==> src/rtl/fp32_normalize_pack.sv <==
// fp32_normalize_pack: normalizes, rounds and packs an FP32 add/sub mantissa sum over valid/ready.
module fp32_normalize_pack #(
    parameter int EXP_W  = 8,
    parameter int MANT_W = 24
) (
    input  logic              clk,
    input  logic              rst,
    input  logic              in_valid,
    output logic              in_ready,
    input  logic              in_sign,
    input  logic [EXP_W-1:0]  in_exp,
    input  logic [MANT_W:0]   in_mant,
    output logic              out_valid,
    input  logic              out_ready,
    output logic [31:0]       out_result,
    output logic              out_overflow,
    output logic              out_underflow
);
    typedef enum logic [1:0] {IDLE, CHECK, SHIFT_L, DONE} state_t;
    localparam logic [EXP_W:0] E_ONE = 1;
    localparam logic [EXP_W:0] E_MAX = (1 << EXP_W) - 1;

    state_t            state_q, state_d;
    logic              sign_q, sign_d, ovf_q, ovf_d, unf_q, unf_d;
    logic [EXP_W:0]    exp_q, exp_d, ecar, es;
    logic [MANT_W:0]   m_q, m_d, rnd, car, ms;
    logic [31:0]       res_q, res_d, inf;

    function automatic logic [31:0] pack(input logic s, input logic [EXP_W:0] e, input logic [MANT_W:0] m);
        return m[MANT_W-1] ? {s, e[EXP_W-1:0], m[MANT_W-2:0]} : {s, {EXP_W{1'b0}}, m[MANT_W-2:0]};
    endfunction

    assign rnd  = (m_q >> 1) + (MANT_W+1)'(m_q[0] & m_q[1]);
    assign car  = rnd[MANT_W] ? rnd >> 1 : rnd;
    assign ecar = exp_q + E_ONE + (EXP_W+1)'(rnd[MANT_W]);
    assign ms   = m_q << 1;
    assign es   = exp_q - E_ONE;
    assign inf  = {sign_q, {EXP_W{1'b1}}, {(MANT_W-1){1'b0}}};

    always_comb begin
        state_d = state_q;
        sign_d  = sign_q;
        exp_d   = exp_q;
        m_d     = m_q;
        res_d   = res_q;
        ovf_d   = ovf_q;
        unf_d   = unf_q;
        case (state_q)
            IDLE: if (in_valid) begin
                sign_d  = in_sign;
                exp_d   = (in_exp == '0) ? E_ONE : {1'b0, in_exp};
                m_d     = in_mant;
                ovf_d   = 1'b0;
                unf_d   = 1'b0;
                state_d = CHECK;
            end
            CHECK: begin
                state_d = DONE;
                if (exp_q == E_MAX)
                    res_d = inf;
                else if (m_q == '0)
                    res_d = '0;
                else if (m_q[MANT_W]) begin
                    ovf_d = ecar >= E_MAX;
                    res_d = (ecar >= E_MAX) ? inf : pack(sign_q, ecar, car);
                end else if (m_q[MANT_W-1] || exp_q == E_ONE) begin
                    res_d = pack(sign_q, exp_q, m_q);
                    unf_d = !m_q[MANT_W-1];
                end else
                    state_d = SHIFT_L;
            end
            SHIFT_L: begin
                m_d   = ms;
                exp_d = es;
                if (ms[MANT_W-1] || es == E_ONE) begin
                    res_d   = pack(sign_q, es, ms);
                    unf_d   = !ms[MANT_W-1];
                    state_d = DONE;
                end
            end
            DONE: state_d = out_ready ? IDLE : DONE;
            default: state_d = IDLE;
        endcase
    end

    always_ff @(posedge clk or posedge rst) begin
        if (rst) begin
            state_q <= IDLE;
            sign_q  <= 1'b0;
            exp_q   <= '0;
            m_q     <= '0;
            res_q   <= '0;
            ovf_q   <= 1'b0;
            unf_q   <= 1'b0;
        end else begin
            state_q <= state_d;
            sign_q  <= sign_d;
            exp_q   <= exp_d;
            m_q     <= m_d;
            res_q   <= res_d;
            ovf_q   <= ovf_d;
            unf_q   <= unf_d;
        end
    end

    assign in_ready      = state_q == IDLE;
    assign out_valid     = state_q == DONE;
    assign out_result    = res_q;
    assign out_overflow  = ovf_q;
    assign out_underflow = unf_q;
endmodule

==> config.mk <==
export PLATFORM = asap7
export DESIGN_NAME = fp32_normalize_pack
export DESIGN_NICKNAME = d
export VERILOG_FILES = /design/src/rtl/fp32_normalize_pack.sv
export SDC_FILE = /design/constraint.sdc
export NUM_CORES = 1
export LEC_CHECK = 0
export ABC_AREA = 1
export BUFFER_PORTS_ARGS = -buffer_cell BUFx2_ASAP7_75t_R
export CORE_UTILIZATION = 60
export CORNER = WC
export DETAILED_ROUTE_END_ITERATION = 8
export PLACE_DENSITY = 0.89
export SLEW_MARGIN = 20
export SYNTH_ARGS = -nofsm -noshare
export SYNTH_HDL_FRONTEND = slang
export SYNTH_SLANG_ARGS = --single-unit
==> constraint.sdc <==
# times in ps, capacitances in fF
create_clock -name clk -period 680 [get_ports clk]
set_input_delay 102 -clock clk [delete_from_list [all_inputs] [get_ports clk]]
set_output_delay 102 -clock clk [all_outputs]
set_load 2 [all_outputs]
-- Word-level counts from Yosys, hierarchy flattened
Index checks and enable logic that the tools add are counted.
- input port bits: 38
- output and inout port bits: 36
- logic and storage cells: 79
- register bits after elaboration: 71
- $add $sub $neg: 4
- reductions and logical operators: 17
- mux-type cells: 35
- bitwise gates (word level): 1
- magnitude comparators: 1
- equality and inequality tests: 14
- operators by type and width (kind ; number):
    $mux 32 ; 5
    $mux 31 ; 4
    $pmux 32 s2 ; 1
    $pmux 25 s2 ; 1
    $add 24x1->25 ; 1
    $logic_not 25->1 ; 1
    $mux 25 ; 1
    $mux 24 ; 1
    $eq 9x1->1 const B ; 2
    $pmux 9 s2 ; 1
    $ne 2x2->1 const B ; 7
    $mux 1 ; 13
    $add 9x1->9 ; 1
    $add 9x1->9 const B ; 1
    $eq 9x8->1 const B ; 1
    $ge 9x8->1 const B ; 1
    $mux 9 ; 1
    $sub 9x1->9 const B ; 1
    $logic_not 8->1 ; 1
    $mux 8 ; 1
    $pmux 2 s4 ; 1
    $reduce_and 7->1 ; 1
    $mux 2 ; 3
    $reduce_and 2->1 ; 3
    13 further kinds ; 18

-- Longest topological paths before layout
Gate-level depths: netlist of run 1.
- word-level depth: 9
- gate-level depth with buffers: 16
- mapped depth without buffers: 14

-- Worst setup path before layout of run 1
No wires, ideal clock.
- kind: reg2reg
- from: reg m_q[1]
- to: reg res_q[20], in the netlist out_result[20]
- setup time: 36.9 ps
- path slack: 81.3 ps
- stages on the path, launching flop included: 14
- data required time: 643.1 ps
- path buffers: 1
- data arrival time: 561.8 ps
- clock period less this slack: 598.7 ps
- path through: DFFASRHQNx1 > NOR2x2 > NAND2x2 > NOR3x2 > NAND3x2 > AOI21x1 > NAND3x1 > XOR2x2 > AOI21x1 > INVx5 > BUFx12f > OAI21x1 > NAND2x1 > AOI21x1
- longest elaborated chain between the ends: 9
- elaborated cells between the ends (all ways): 14
- classes of those cells: add/sub: 2; order compare: 1; eq/ne: 1; mux: 7; bitwise: 1; reduce/logical: 2
- ends and longest elaborated chain (item ; line ; source):
    start, declared ; 26 ; logic [MANT_W:0] m_q, m_d, rnd, car, ms;
    start signal, assigned ; 99 ; m_q <= m_d;
    $and 1x1->1 ; 33 ; assign rnd = (m_q >> 1) + (MANT_W+1)'(m_q[0] & m_q[1]);
    $add 24x1->25 ; 33 ;
    $add 9x1->9 or $mux 24 (tied branches) ; 35, 34 ;
    $ge 9x8->1 or $mux 31 (tied branches) ; 65, 30 ;
    $mux 31 ; 65 ; res_d = (ecar >= E_MAX) ? inf : pack(sign_q, ecar, car);
    $mux 32 ; 63 ; else if (m_q[MANT_W]) begin
    $mux 32 ; 61 ; else if (m_q == '0)
    $mux 32 ; 59 ; if (exp_q == E_MAX)
    $pmux 32 s2 ; 48 ; case (state_q)
    end signal, assigned ; 100 ; res_q <= res_d;
    end, declared ; 27 ; logic [31:0] res_q, res_d, inf;
Several ways; a longest one is shown, not always the timed one.
A chain may end at the register's enable or synchronous reset.

-- Worst setup path after layout of run 1
- from: reg m_q[1]
- to: reg res_q[24], in the netlist out_result[24]
The elaborated chain is that of the path after synthesis.

==> flow_summary.json, run 1 <==
{
  "setup_viol": 0,
  "synth_seq_cells": 71,
  "synthCells": 683,
  "critPathKind": "register to register",
  "grtUsagem3_pct": 23.3,
  "clock-root-buffer": "BUFx4",
  "design_area_um2": 95.2,
  "die_w_um": 13.8,
  "tns_ps": 0,
  "dr_total_vias": 6528,
  "grt-ovfl-total": 0,
  "syn_area_um2": 83.9,
  "final_common_cell": "BUFx2",
  "clk_pin_slew_worst_paths_ps": 34,
  "cts_max_path_buffers": 2,
  "drtPass1Iterations": 4,
  "drt-wirelength-per-cell_um": 1.97,
  "grt.m2_usage_pct": 26.7,
  "hold_buffers": 0,
  "power.share.switching_pct": 47.6,
  "synth-seq-area-share_pct": 32.1,
  "nets": 861,
  "rows": 43,
  "diodes": 0,
  "cap_violations": 0,
  "async_reset_ff_share_pct": 100,
  "rsz0062_at_grt": "no",
  "io_pins": 74,
  "grt-busiest-layer": "M2",
  "finClkSkew_ps": 5.95,
  "cts_tree": "built",
  "grt_first_pass_wirelength_mm": 2.88,
  "dieArea_um2": 191,
  "power_frac_clock_pct": 7.8,
  "cp.required_ps": 743,
  "layout-drive-gt1-share_pct": 27.0,
  "fmax_ghz": 1.53,
  "vias_per_cell": 7.15,
  "postCtsSetupBuffers": 0,
  "path_common_cell": "AOI21x1",
  "slew_headroom_pct": 35.9,
  "synth_ff_type": "DFFASRHQNx1",
  "cts.sinks": 71,
  "slowest_stage": "DFFASRHQNx1",
  "leakagePower_nw": 863,
  "seq_power_share_pct": 23.7,
  "worstPathMaxFanout": 7,
  "use_m4_pct": 3.09,
  "hold_class": "input port to asynchronous set/reset pin",
  "critPathLaunchType": "register",
  "gr-usage-all-layers_pct": 11.5,
  "drt_iter0_drc": 136,
  "p_per_area_nw_per_um2": 9650,
  "comb_power_share_pct": 68.4,
  "endpoint_kind": "register",
  "cts_resized": 0,
  "arrival_ps": 718,
  "grt_max_degree": 49,
  "die_height_um": 13.8,
  "worst_pin_slew_ps": 205,
  "ir_drop_v": 0.00401,
  "slowest_delay_ps": 119,
  "timing.final.crit_share_pct": 96.3,
  "route.detailed.drc": 0,
  "gp_congestion": 0.591,
  "placed_area_um2": 92.8,
  "coreArea_um2": 137,
  "totalWireLength_mm": 1.80,
  "clock_latency_ps": 94,
  "p_switching_mw": 0.438,
  "critical_path.cell_chain": "NOR2x2 > NAND2x2 > NOR3x2 > NAND3x2 > AOI21x1 > NAND3x1 > XOR2x1 > AOI21x1 > BUFx2 > AOI21x1 > OAI21x1 > AOI21x1",
  "initial_core_util_pct": 61.4,
  "status": "finished, final reports clean",
  "avgSynthCellArea_um2": 0.123,
  "numCtsBuffers": 9,
  "mostFrequentLayoutCells": "BUFx2 (103), NOR2x1 (100), INVx1 (85)",
  "htree_num_levels": 3,
  "finalHoldViolations": 0,
  "grt_pass1_vias": 5973,
  "slew_viol_final": 0,
  "fin_crit_ps": 655,
  "drtAntennaViolNets": 0,
  "hpwl_mm": 1.35,
  "ys_warn_count": 1,
  "ys_types": 40,
  "syn_to_final_growth_pct": 13.4,
  "io_buffers": 73,
  "p_int_mw": 0.480
}
per-stage QoR:
stage               instances  total power [mW]  util [%]  hold WS [ps]  setup slack, ps
detailed placement        896             0.840      67.9          88.2             32.1
global route              913             0.952      69.7          4.96             2.18
global placement          896             0.829      67.9          87.2             49.9
CTS                       911             0.913      69.2          33.3             26.7
floorplan                 753             0.767         -          80.0             81.3
finish                    913             0.919      69.7          10.6             25.0
logic make-up after synthesis:
logic type	Yosys count	synth area share [%]
and+or+nand+nor	232	26.2
other	1	0.0521
AOI/OAI and AO/OA	216	26.9
DFF	71	32.1
buffers and inverters	140	10.4
xor gates and xnor gates	23	4.41
final timing paths:
check,slack (ps),depth (start not counted),to,from
setup / recovery,25,12,out_result[24],m_q[1]
min in group clk,35,2,sign_q,in_sign
setup reg to reg,25,12,out_result[24],m_q[1]
hold reg to reg,86,1,out_result[29],out_result[29]
max in group asynchronous,485,5,out_result[3],rst
hold / removal,11,2,out_result[2],rst
layer usage:
layer | up-vias | routed length [um] | share of wire, %
M5 | 0 | 51 | 2.8
M2 | 3545 | 615 | 34
M6 | 0 | 0 | 0
M4 | 59 | 240 | 13
M3 | 494 | 896 | 50
M7 | - | 0 | 0
M1 | 2430 | - | -
power groups by stage:
| stage | Combinational, mW | Sequential [mW] | Clock [mW] |
|---|---|---|---|
| after detailed placement | 0.620 | 0.220 | 0 |
| after floorplan | 0.557 | 0.210 | 0 |
| final | 0.629 | 0.218 | 0.0719 |
| after CTS | 0.623 | 0.217 | 0.0720 |
| after global placement | 0.610 | 0.219 | 0 |
| after global routing | 0.656 | 0.221 | 0.0753 |
worst max-delay path: cells and delay by family, from the launching register on:
| kind | cells | cell delay [ps] |
|---|---|---|
| AND/OR/NAND/NOR | 5 | 218 |
| AO/OA/AOI/OAI | 5 | 164 |
| flip-flops | 1 | 119 |
| buffers and inverters | 1 | 67 |
| XOR/XNOR | 1 | 51 |
final cells by class:
type,instances,area [um2]
tap,86,2.51
inverter,91,4.14
sequential,71,26.9
timing repair buffer,108,8.46
clock inverter,1,0.102
clock buffer,14,1.75
tie,71,3.11
multi-input combinational,471,48.2
fill,705,41.5
synthesized netlist by cell type, types with 2 or more instances:
cell type | number | area [um2]
NAND2x1 | 43 | 3.76
AOI22x1 | 3 | 0.437
OAI21x1 | 42 | 4.90
AND3x1 | 39 | 3.41
AND5x1 | 4 | 0.467
BUFx3 | 8 | 0.700
AND2x2 | 15 | 1.31
AO32x1 | 2 | 0.233
OAI22x1 | 2 | 0.292
INVx1 | 88 | 3.85
AO21x1 | 80 | 7.00
OA211x2 | 2 | 0.233
XOR2x2 | 22 | 3.53
OA21x2 | 41 | 4.18
NAND2x2 | 6 | 0.875
DFFASRHQNx1 | 71 | 26.9
BUFx6f | 5 | 0.729
NOR2x1 | 100 | 8.75
NAND3x1 | 6 | 0.962
AOI21x1 | 40 | 4.67
BUFx2 | 29 | 2.11
NOR2x2 | 4 | 0.583
OR3x1 | 3 | 0.262
AND4x1 | 10 | 1.02
BUFx4f | 3 | 0.350
sequential cells by signal, summed over array words and instances, names as in the netlist:
signal and cells:
out_result 32, m_q 25, exp_q 9, state_q 2, out_overflow 1, out_underflow 1
sign_q 1
(Power assumes the default switching activity.)
==> run 2: changes to the inputs <==
--- a/config.mk
+++ b/config.mk
@@ -11,6 +11,7 @@
 export CORNER = WC
 export DETAILED_ROUTE_END_ITERATION = 8
 export PLACE_DENSITY = 0.89
+export REMOVE_ABC_BUFFERS = 1
 export SLEW_MARGIN = 20
 export SYNTH_ARGS = -nofsm -noshare
 export SYNTH_HDL_FRONTEND = slang
==> run 2 against run 1 <==
  * First-iteration DRC count shrank 5.9%
  * Utilization shrank 0.82 points
  * Critical path type unchanged
  * Sequential cell count is the same
  * Total power decreased by 1.4%
==> flow_summary.json, run 2 (synthesized netlist as in run 1, its figures left out) <==
{
  "dieArea_um2": 191,
  "multiInputGateArea_um2": 48.2,
  "io_pins": 74,
  "io_buffers": 73,
  "fin_crit_ps": 648,
  "critPathKind": "register to register",
  "totalWireLength_mm": 1.77,
  "grt_max_degree": 57,
  "finalHoldViolations": 0,
  "worst_pin_slew_ps": 205,
  "postCtsSetupBuffers": 0,
  "layout-drive-gt1-share_pct": 26.4,
  "final_common_cell": "NOR2x1",
  "largest_reg_flops": 32,
  "p_per_area_nw_per_um2": 9630,
  "htree_num_levels": 3,
  "hold_class": "input port to register",
  "status": "finished, final reports clean",
  "fin_cells": 907,
  "endpoint_kind": "register",
  "fillers": 699,
  "cp.required_ps": 745,
  "arrival_ps": 714,
  "clock-root-buffer": "BUFx4",
  "register_area_um2": 26.9,
  "place_inst": 891,
  "cap_violations": 0,
  "tns_ps": 0,
  "rsz0062_at_grt": "no",
  "initial_core_util_pct": 61.4,
  "slew_viol_final": 0,
  "final_util_pct": 68.8,
  "clock_latency_ps": 96,
  "cts_resized": 0,
  "fmax_ghz": 1.54,
  "vias_per_cell": 7.08,
  "finClkSkew_ps": 6.87,
  "hold_buffers": 0,
  "syn_to_final_growth_pct": 12.1,
  "diodes": 0,
  "drt-wirelength-per-cell_um": 1.95,
  "rows": 43,
  "clk_pin_slew_worst_paths_ps": 38,
  "mostFrequentLayoutCells": "NOR2x1 (100), BUFx2 (94), INVx1 (85)",
  "cts_max_path_buffers": 2,
  "drtAntennaViolNets": 0,
  "drtPass1Iterations": 4,
  "power_mw": 0.906,
  "die_w_um": 13.8,
  "gr-usage-all-layers_pct": 11.6,
  "slew_headroom_pct": 35.9,
  "route.detailed.drc": 0,
  "grt_pass1_vias": 6029,
  "grt_first_pass_wirelength_mm": 2.89,
  "nets": 854,
  "coreArea_um2": 137,
  "ir_drop_v": 0.00361,
  "cts.sinks": 71,
  "numCtsBuffers": 9,
  "critPathLaunchType": "register",
  "setup_viol": 0,
  "grt-ovfl-total": 0,
  "hpwl_mm": 1.34,
  "die_height_um": 13.8,
  "gp_congestion": 0.612,
  "timing.final.crit_share_pct": 95.4,
  "leakagePower_nw": 841,
  "worstPathMaxFanout": 8,
  "drt_iter0_drc": 128,
  "cts_tree": "built",
  "dr_total_vias": 6423
}
## run 2: cell count changes in the layout (fill, tap and decap cells not counted), sizes merged
cell | before | now
INV | 92 | 97
BUF | 122 | 111
## run 2: layer usage
metal,vias up,wire (um),global-route usage [%]
M3,520,862,23.0
M2,3426,601,26.3
M1,2415,-,-
M7,-,0,0
M4,62,242,3.32
M5,0,64,4.17
M6,0,0,0
## run 2: area by class of cell
| cell class | count | area share [%] |
|---|---|---|
| tie | 71 | 3.30 |
| inverter | 91 | 4.42 |
| clock inverter | 6 | 0.558 |
| clock buffer | 10 | 1.19 |
| sequential | 71 | 28.6 |
| multi-input combinational | 471 | 51.3 |
| timing repair buffer | 101 | 8.00 |
| tap | 86 | 2.67 |
## run 2: worst paths after layout
| path | end | depth (start not counted) | startpoint | slack (ps) |
|---|---|---|---|---|
| min reg2reg | out_result[0] | 1 | out_result[0] | 88 |
| max | out_result[21] | 12 | m_q[3] | 32 |
| min in group asynchronous | out_result[2] | 2 | rst | 49 |
| min | sign_q | 2 | in_sign | 31 |
| max in group asynchronous | m_q[20] | 3 | rst | 469 |
| max reg2reg | out_result[21] | 12 | m_q[3] | 32 |
## run 2: per-stage QoR
step | cell area (um2) | hold slack, ps | worst slack [ps]
floorplan | 82.3 | 80.0 | -302
global placement | 92.4 | 87.3 | 60.6
detailed placement | 92.4 | 88.0 | 43.8
CTS | 94.1 | 29.2 | 38.2
global route | 94.1 | 23.6 | 13.7
finish | 94.1 | 31.4 | 31.6
## run 2: power by group
part           internal [mW]  switching [mW]  total (mW)
Combinational          0.266           0.354       0.621
Sequential             0.173          0.0465       0.220
Clock                 0.0271          0.0383      0.0654
Total                  0.467           0.438       0.906
## run 2: critical path, stage by stage, from the launching register on
cell and delay (ps):
DFFASRHQNx1 122, NOR2x1 48, NAND2x2 41, NOR3x2 48, NAND3x2 40, AOI21x1 42
NAND3x1 42, XOR2x2 52, AOI21x1 43, BUFx2 61, AND2x2 40, OAI21x1 15
AOI21x1 20
